--- config.mk ---
export PLATFORM = ihp-sg13g2
export DESIGN_NAME = core_mem_port_arbiter
export DESIGN_NICKNAME = d
export VERILOG_FILES = /design/src/rtl/core_mem_arb_pkg.sv /design/src/rtl/core_mem_arb_tag_fifo.sv /design/src/rtl/core_mem_port_arbiter.sv
export SDC_FILE = /design/constraint.sdc
export NUM_CORES = 1
export LEC_CHECK = 0
export BUFFER_PORTS_ARGS = -buffer_cell sg13g2_buf_2
export CORE_ASPECT_RATIO = 1.1
export CORE_MARGIN = 30
export CORE_UTILIZATION = 44
export DETAILED_ROUTE_END_ITERATION = 6
export PLACE_DENSITY = 0.86
export RECOVER_POWER = 25
export SYNTH_ARGS = -nofsm -noshare
export SYNTH_HDL_FRONTEND = slang
export SYNTH_SLANG_ARGS = --single-unit
export TNS_END_PERCENT = 30
--- constraint.sdc ---
create_clock -name iCLOCK -period 4.3 [get_ports iCLOCK]
set_input_delay 0.86 -clock iCLOCK [delete_from_list [all_inputs] [get_ports iCLOCK]]
set_output_delay 0.86 -clock iCLOCK [all_outputs]
set_load 0.01 [all_outputs]
--- src/rtl/core_mem_arb_pkg.sv ---
// Shared constants and types for the core memory port arbiter.
// Requester ids, access encodings, field widths, issue-stage bundle.
package core_mem_arb_pkg;

  localparam logic REQ_ID_INST = 1'b0;
  localparam logic REQ_ID_DATA = 1'b1;

  localparam logic [1:0] ORDER_LINE = 2'h3;

  localparam logic RW_WRITE = 1'b0;
  localparam logic RW_READ  = 1'b1;

  localparam int TID_W   = 14;
  localparam int ADDR_W  = 32;
  localparam int LINE_W  = 64;
  localparam int FLAGS_W = 12;
  localparam int WDATA_W = 32;
  localparam int PDT_W   = 32;

  typedef enum logic {
    ST_IDLE  = 1'b0,
    ST_ISSUE = 1'b1
  } issue_state_t;

  typedef struct packed {
    logic [1:0]         order;
    logic               rw;
    logic [TID_W-1:0]   tid;
    logic [1:0]         mmumod;
    logic [PDT_W-1:0]   pdt;
    logic [ADDR_W-1:0]  addr;
    logic [WDATA_W-1:0] data;
  } mem_req_t;

endpackage

--- src/rtl/core_mem_arb_tag_fifo.sv ---
// In-order requester-tag FIFO for outstanding reads (1-bit entries).
// Ports: clk, rst, push/push_id, pop, head_id, count, full, empty.
module core_mem_arb_tag_fifo #(
  parameter int DEPTH   = 4,
  parameter int DEPTH_W = 2
) (
  input  logic             clk,
  input  logic             rst,
  input  logic             push,
  input  logic             push_id,
  input  logic             pop,
  output logic             head_id,
  output logic [DEPTH_W:0] count,
  output logic             full,
  output logic             empty
);

  logic [DEPTH-1:0]   mem;
  logic [DEPTH_W-1:0] wr_ptr;
  logic [DEPTH_W-1:0] rd_ptr;
  logic               push_ok;
  logic               pop_ok;

  assign push_ok = push && !full;
  assign pop_ok  = pop && !empty;

  // Depth is a power of two, so pointers wrap by overflow.
  always_ff @(posedge clk or posedge rst) begin
    if (rst) begin
      mem    <= '0;
      wr_ptr <= '0;
      rd_ptr <= '0;
      count  <= '0;
    end else begin
      if (push_ok) begin
        mem[wr_ptr] <= push_id;
        wr_ptr      <= wr_ptr + 1'b1;
      end
      if (pop_ok)
        rd_ptr <= rd_ptr + 1'b1;
      unique case ({push_ok, pop_ok})
        2'b10:   count <= count + 1'b1;
        2'b01:   count <= count - 1'b1;
        default: count <= count;
      endcase
    end
  end

  assign head_id = mem[rd_ptr];
  assign full    = (count == (DEPTH_W+1)'(DEPTH));
  assign empty   = (count == '0);

endmodule

--- src/rtl/core_mem_port_arbiter.sv ---
// Shares one memory port between I-cache refill and data load/store.
// Ports: iINST_* / iDATA_* requesters, oMEM_* / iMEM_* memory, oPROTO_ERR.
module core_mem_port_arbiter
  import core_mem_arb_pkg::*;
#(
  parameter int   OUTSTANDING   = 4,
  parameter int   OUTSTANDING_W = 2,
  parameter logic RR_INIT       = 1'b0
) (
  input  logic               iCLOCK,
  input  logic               iRESET,
  input  logic               iINST_REQ,
  output logic               oINST_LOCK,
  input  logic [TID_W-1:0]   iINST_TID,
  input  logic [1:0]         iINST_MMUMOD,
  input  logic [PDT_W-1:0]   iINST_PDT,
  input  logic [ADDR_W-1:0]  iINST_ADDR,
  output logic               oINST_VALID,
  input  logic               iINST_BUSY,
  output logic [LINE_W-1:0]  oINST_DATA,
  output logic [FLAGS_W-1:0] oINST_MMU_FLAGS,
  input  logic               iDATA_REQ,
  output logic               oDATA_LOCK,
  input  logic [1:0]         iDATA_ORDER,
  input  logic               iDATA_RW,
  input  logic [TID_W-1:0]   iDATA_TID,
  input  logic [1:0]         iDATA_MMUMOD,
  input  logic [PDT_W-1:0]   iDATA_PDT,
  input  logic [ADDR_W-1:0]  iDATA_ADDR,
  input  logic [WDATA_W-1:0] iDATA_DATA,
  output logic               oDATA_VALID,
  output logic [LINE_W-1:0]  oDATA_DATA,
  output logic               oMEM_REQ,
  input  logic               iMEM_LOCK,
  output logic [1:0]         oMEM_ORDER,
  output logic               oMEM_RW,
  output logic [TID_W-1:0]   oMEM_TID,
  output logic [1:0]         oMEM_MMUMOD,
  output logic [PDT_W-1:0]   oMEM_PDT,
  output logic [ADDR_W-1:0]  oMEM_ADDR,
  output logic [WDATA_W-1:0] oMEM_DATA,
  input  logic               iMEM_VALID,
  output logic               oMEM_BUSY,
  input  logic [LINE_W-1:0]  iMEM_DATA,
  input  logic [FLAGS_W-1:0] iMEM_MMU_FLAGS,
  output logic               oPROTO_ERR
);

  localparam logic [OUTSTANDING_W:0] CNT_MAX =
    (OUTSTANDING_W+1)'(OUTSTANDING);

  issue_state_t state;
  mem_req_t     stage;
  mem_req_t     next_req;
  logic         rr_ptr;

  logic                 can_load;
  logic                 read_credit;
  logic                 inst_elig;
  logic                 data_elig;
  logic                 inst_gnt;
  logic                 data_gnt;
  logic                 any_gnt;
  logic                 push;
  logic                 push_id;
  logic                 pop;
  logic                 head_id;
  logic [OUTSTANDING_W:0] fifo_count;
  logic                 fifo_full;
  logic                 fifo_empty;
  logic                 head_inst;
  logic                 head_data;

  // No grant while reset is held: the stage could not capture it.
  assign can_load = !iRESET &&
    ((state == ST_IDLE) || !iMEM_LOCK);

  // Count includes the read still in the stage; a same-cycle
  // pop does not free a slot.
  assign read_credit = !fifo_full && (fifo_count < CNT_MAX);

  assign inst_elig = iINST_REQ && can_load && read_credit;
  assign data_elig = iDATA_REQ && can_load &&
    ((iDATA_RW == RW_WRITE) || read_credit);

  assign inst_gnt = inst_elig &&
    (!data_elig || rr_ptr == REQ_ID_INST);
  assign data_gnt = data_elig &&
    (!inst_elig || rr_ptr == REQ_ID_DATA);
  assign any_gnt  = inst_gnt || data_gnt;

  assign oINST_LOCK = !inst_gnt;
  assign oDATA_LOCK = !data_gnt;

  always_comb begin
    next_req = '0;
    unique case (1'b1)
      inst_gnt: begin
        next_req.order  = ORDER_LINE;
        next_req.rw     = RW_READ;
        next_req.tid    = iINST_TID;
        next_req.mmumod = iINST_MMUMOD;
        next_req.pdt    = iINST_PDT;
        next_req.addr   = iINST_ADDR;
        next_req.data   = '0;
      end
      default: begin
        next_req.order  = iDATA_ORDER;
        next_req.rw     = iDATA_RW;
        next_req.tid    = iDATA_TID;
        next_req.mmumod = iDATA_MMUMOD;
        next_req.pdt    = iDATA_PDT;
        next_req.addr   = iDATA_ADDR;
        next_req.data   = iDATA_DATA;
      end
    endcase
  end

  always_ff @(posedge iCLOCK or posedge iRESET) begin
    if (iRESET) begin
      state    <= ST_IDLE;
      stage    <= '0;
      oMEM_REQ <= 1'b0;
      rr_ptr   <= RR_INIT;
    end else begin
      // Pointer only moves on a contested grant.
      if (inst_elig && data_elig)
        rr_ptr <= ~rr_ptr;
      unique case (state)
        ST_IDLE: begin
          if (any_gnt) begin
            state    <= ST_ISSUE;
            stage    <= next_req;
            oMEM_REQ <= 1'b1;
          end
        end
        ST_ISSUE: begin
          if (any_gnt) begin
            stage <= next_req;
          end else if (!iMEM_LOCK) begin
            state    <= ST_IDLE;
            oMEM_REQ <= 1'b0;
          end
        end
        default: begin
          state    <= ST_IDLE;
          oMEM_REQ <= 1'b0;
        end
      endcase
    end
  end

  assign oMEM_ORDER  = stage.order;
  assign oMEM_RW     = stage.rw;
  assign oMEM_TID    = stage.tid;
  assign oMEM_MMUMOD = stage.mmumod;
  assign oMEM_PDT    = stage.pdt;
  assign oMEM_ADDR   = stage.addr;
  assign oMEM_DATA   = stage.data;

  assign push    = inst_gnt || (data_gnt && iDATA_RW == RW_READ);
  assign push_id = data_gnt ? REQ_ID_DATA : REQ_ID_INST;

  core_mem_arb_tag_fifo #(
    .DEPTH   (OUTSTANDING),
    .DEPTH_W (OUTSTANDING_W)
  ) u_tag_fifo (
    .clk     (iCLOCK),
    .rst     (iRESET),
    .push    (push),
    .push_id (push_id),
    .pop     (pop),
    .head_id (head_id),
    .count   (fifo_count),
    .full    (fifo_full),
    .empty   (fifo_empty)
  );

  assign head_inst = !fifo_empty && (head_id == REQ_ID_INST);
  assign head_data = !fifo_empty && (head_id == REQ_ID_DATA);

  assign oMEM_BUSY   = head_inst && iINST_BUSY;
  assign oINST_VALID = iMEM_VALID && head_inst && !iINST_BUSY;
  assign oDATA_VALID = iMEM_VALID && head_data;
  assign pop         = iMEM_VALID && !fifo_empty && !oMEM_BUSY;

  assign oINST_DATA      = iMEM_DATA;
  assign oINST_MMU_FLAGS = iMEM_MMU_FLAGS;
  assign oDATA_DATA      = iMEM_DATA;

  // A response with nothing outstanding is dropped and flagged.
  always_ff @(posedge iCLOCK or posedge iRESET) begin
    if (iRESET)
      oPROTO_ERR <= 1'b0;
    else if (iMEM_VALID && fifo_empty)
      oPROTO_ERR <= 1'b1;
  end

endmodule

# Word-level counts from Yosys, hierarchy flattened
# Index checks and enable logic that the tools add are counted.
# totals
regBits	130
output_inout_bits	262
inputBits	278
elab_cells	91
# classes
n_reduce_logical	41
n_bitwise	4
n_lt_le_gt_ge	4
n_mux	17
add_sub_neg	4
n_eq_ne	6
# op_table
operator	n
115-bit 2-to-1 mux	2
1-bit logical AND	22
1-bit logical NOT	10
1-bit 2-to-1 mux	9
1-bit logical OR	6
2-bit by 3-bit < comparator with 1-bit output (second input constant)	2
2-bit != test (second input constant)	3
3-bit one-hot mux with 2 select lines	1
2-bit by 1-bit adder with 2-bit output (second input constant)	2
4-bit bitwise mux	1
1-bit NOT	4
1-bit one-hot mux with 2 select lines	2
3-bit by 1-bit adder with 3-bit output (second input constant)	1
3-bit == test (second input constant)	1
3-bit logical NOT	1
3-bit < comparator (second input constant)	1
3-bit AND reduction	1
3-bit by 1-bit subtractor with 3-bit output (second input constant)	1
1-bit binary-select mux with 2-bit select	1
1-bit demux with 2-bit select	1
2-bit by 1-bit == test with 1-bit output (second input constant)	1
2-bit == test (second input constant)	1
2-bit by 1-bit >= comparator with 1-bit output (second input constant)	1
2-bit nonzero test	1

# Logic depth before layout (Yosys ltp)
# depth
ltp_word	13
depth_mapped	12
depth_no_buf	7

# Cells and area by module
# A second synthesis with hierarchy kept.
# hier_totals
hier_cells	833
area_unflattened_um2	13637.6
# modules_own_cells
module	instances	cells_each	seq_area_each_um2	area_per_inst_um2
core_mem_port_arbiter	1	783	5829.7	12619.8
core_mem_arb_tag_fifo	1	50	538.9	1017.8

# Worst setup path after synthesis
# OpenSTA, ideal clock, no wires.
# synth_timing
kind	input port to output port
start	input iMEM_LOCK
end	output oINST_LOCK
n_path_buf	3
setup_slack_ns	1.989
path_stages	7
t_required_ns	3.440
arrival_time_ns	1.451
path_cell_list	a21oi_2 and2_1 buf_8 and3_2 buf_8 inv_8 buf_4
# synth_via
elab_chain_cells	9
elab_cells_between_ends	11
classes_between	reduce/logical: 11
# synth_lines
element	line	text
start: declaration	core_mem_port_arbiter.sv:34	input logic iMEM_LOCK,
1-bit logical NOT (*)	n/a	
1-bit logical OR (*)	core_mem_port_arbiter.sv:76	((state == ST_IDLE) || !iMEM_LOCK);
1-bit logical AND (*)	core_mem_port_arbiter.sv:75	assign can_load = !iRESET &&
1-bit logical AND (2 in a row)	core_mem_port_arbiter.sv:83	assign data_elig = iDATA_REQ && can_load &&
1-bit logical NOT	core_mem_port_arbiter.sv:87	(!data_elig || rr_ptr == REQ_ID_INST);
1-bit logical OR	core_mem_port_arbiter.sv:87	
1-bit logical AND (*)	core_mem_port_arbiter.sv:86	assign inst_gnt = inst_elig &&
1-bit logical NOT (*)	core_mem_port_arbiter.sv:92	assign oINST_LOCK = !inst_gnt;
end: declaration	core_mem_port_arbiter.sv:13	output logic oINST_LOCK,
# Mark *: on every way between the ends. The rest lies on a longest branch, timed or not.

# Worst setup path after layout
# Same ends and word-level chain as after synthesis.

==> impl_metrics.env <==
export IMPL_synth_area_per_cell_um2=16.0
export IMPL_clockBufferDepth=3
export IMPL_row_count=47
export IMPL_syn_to_final_growth_pct=23.8
export IMPL_cts_hold_fix_buffers=0
export IMPL_cts_setup_buffers=0
export IMPL_grt_ovfl_total=0
export IMPL_grt_pass1_wl_um=51900
export IMPL_layout_common_cells="buf_2, nand2_1, buf_1, dfrbpq_1"
export IMPL_worst_endpoint_arrival_ns=1.66
export IMPL_max_slew_margin=0.874
export IMPL_synth_seq_area_share=0.493
export IMPL_synth_seq_cells=130
export IMPL_cts_resized=0
export IMPL_drt_wl_total_um=36700
export IMPL_cts_buffers=49
export IMPL_clock_root_buffer="buf_8"
export IMPL_clock_latency_ns=0.37
export IMPL_drv_slew=0
export IMPL_grtUsageTotal=0.0878
export IMPL_fillers=1575
export IMPL_layout_drive_gt1_share=0.368
export IMPL_dieArea_um2=53500
export IMPL_tapCellCount=0
export IMPL_ios=540
export IMPL_ys_types=29
export IMPL_fmax_ghz=0.396
export IMPL_clk_pin_slew_worst_paths_ns=0.02
export IMPL_required_ns=3.44
export IMPL_setup_viol=0
export IMPL_grt_max_degree=17
export IMPL_drt_pre_antenna_iters=4
export IMPL_dpl_hpwl_um=30900
export IMPL_antenna_found_initial=0
export IMPL_dieWidth_um=223
export IMPL_tns_ns=0
export IMPL_start_util=0.447
export IMPL_ir_worst_vdd_uv=2890
export IMPL_place_congestion=0.628
export IMPL_via_per_inst=5.76
export IMPL_rsz0062_at_grt="false"
export IMPL_hp_class="reg2reg"
export IMPL_worstSetupStartpointType="input port"
export IMPL_fin_worst_skew_ns=0.00554
export IMPL_core_um2=28900
export IMPL_min_period_over_period=0.587
export IMPL_whs_ns=0.277
export IMPL_cts_sinks=130
export IMPL_ant_nets=0
export IMPL_cp_max_fo=8
export IMPL_syn_area_um2=12900
export IMPL_final_common_cell="buf_2"
export IMPL_nNetsFinal=1354
export IMPL_critPathKind="in2out"
export IMPL_via_count=6197
export IMPL_drv_fanout=1
export IMPL_port_buffer_count=323
export IMPL_placement_cell_area_um2=14600
export IMPL_max_cap_viol_count=0
export IMPL_status="complete, but fails checks"
export IMPL_yosysWarnings=1
export IMPL_layout_min_cycle_time_ns=2.52
export IMPL_final_area_um2=16000
export IMPL_failed_checks="fanout limit"
export IMPL_drt_iter0_markers=363
export IMPL_tightest_slew_ns=0.317
export IMPL_syn_nets=1087
export IMPL_power_mw=5.34
export IMPL_synthCells=809
export IMPL_leakagePower_nw=935
export IMPL_insertedDiodeCount=0
export IMPL_p_per_area_nw_per_um2=334
export IMPL_synth_flop_cell="dfrbpq_1"
export IMPL_wl_per_cell_um=34.1
export IMPL_end_kind="output pin"
export IMPL_hold_viol=0
export IMPL_grt_pass1_vias=6508
export IMPL_tritoncts="built"
export IMPL_cts_htree_levels=5
export IMPL_dieHeight_um=240
export IMPL_drc_errors=0
[layer usage]
| layer | wire length, um | GRT usage | share of wire | vias to the layer above |
|---|---|---|---|---|
| Metal1 | - | - | - | 3151 |
| Metal2 | 18400 | 0.204 | 0.50 | 2873 |
| Metal3 | 17100 | 0.147 | 0.47 | 171 |
| Metal4 | 1220 | 0.00692 | 0.033 | 2 |
| Metal5 | 4 | 0 | 0.00011 | - |
[path summary, 6_finish.rpt]
path	from	cells after the start	to	slack, ns
min in group asynchronous	iRESET	3	oMEM_RW$_DFFE_PP0P_	0.92
worst min register to register	oMEM_PDT[29]$_DFFE_PP0P_	2	oMEM_PDT[29]$_DFFE_PP0P_	0.28
worst max-delay path	iMEM_LOCK	6	oINST_LOCK	1.78
max in group asynchronous	iRESET	6	oMEM_PDT[0]$_DFFE_PP0P_	2.51
worst max register to register	state$_DFF_PP0_	9	oMEM_PDT[24]$_DFFE_PP0P_	2.23
worst min-delay path	oMEM_PDT[29]$_DFFE_PP0P_	2	oMEM_PDT[29]$_DFFE_PP0P_	0.28
[final cells by class]
cell class                      instances  area (um^2)  share of cell area
Timing Repair Buffer                  410         3470               0.217
Clock inverter                          2         10.9            0.000681
Sequential cell                       130         6370               0.398
Multi-Input combinational cell        478         4590               0.287
Clock buffer                           49         1500              0.0940
Inverter                                7         50.8             0.00318
[critical path, stage by stage]
cell and delay, ns:
buf_1 0.07, a21oi_1 0.16, and2_1 0.20, and3_2 0.23, inv_8 0.06, buf_2 0.09
[synth_stat cells (2+ instances only)]
cell	number	area, um^2
mux2_1	5	90.7
a21o_1	5	63.5
nor3_1	5	45.4
nand3b_1	2	25.4
nor2_1	2	14.5
buf_16	8	363
nand3_1	6	54.4
buf_2	12	109
nand2b_1	2	18.1
and2_1	84	762
a21oi_2	71	1030
dfrbpq_1	130	6370
nand2_1	154	1120
o21ai_1	84	762
buf_4	5	72.6
xnor2_1	7	102
inv_1	6	32.7
buf_8	8	189
a21oi_1	43	390
buf_1	161	1170
[registers in the layout, summed over array words and instances (netlist names)]
| signal | cells |
|---|---|
| oMEM_RW | 1 |
| oMEM_DATA | 32 |
| oMEM_ADDR | 32 |
| oPROTO_ERR | 1 |
| state | 1 |
| rr_ptr | 1 |
| u_tag_fifo.wr_ptr | 2 |
| oMEM_REQ | 1 |
| u_tag_fifo.mem | 4 |
| oMEM_ORDER | 2 |
| u_tag_fifo.count | 3 |
| oMEM_TID | 14 |
| oMEM_PDT | 32 |
| oMEM_MMUMOD | 2 |
| u_tag_fifo.rd_ptr | 2 |
[cells by family (layout without fill, tap and decap cells)]
family	after synthesis	in the layout	synth area share
AO/OA/AOI/OAI	204	204	0.175
AND/OR/NAND/NOR	260	260	0.162
flip-flops	130	130	0.493
multiplexers	6	6	0.00997
buffers and inverters	201	468	0.151
XOR/XNOR	8	8	0.00899
[power breakdown]
part           internal (mW)  total (mW)  switching, mW
Sequential              2.42        2.62          0.205
Combinational          0.503        1.17          0.665
Clock                   1.10        1.55          0.449
[metrics by stage]
step	utilization	setup WS [ns]	cells
floorplan	-	1.01	809
global placement	0.504	1.63	1025
detailed placement	0.504	1.56	1025
CTS	0.557	1.85	1076
global route	0.553	1.69	1076
finish	0.553	1.78	1076
No activity file was read; power rests on OpenSTA's default activity.
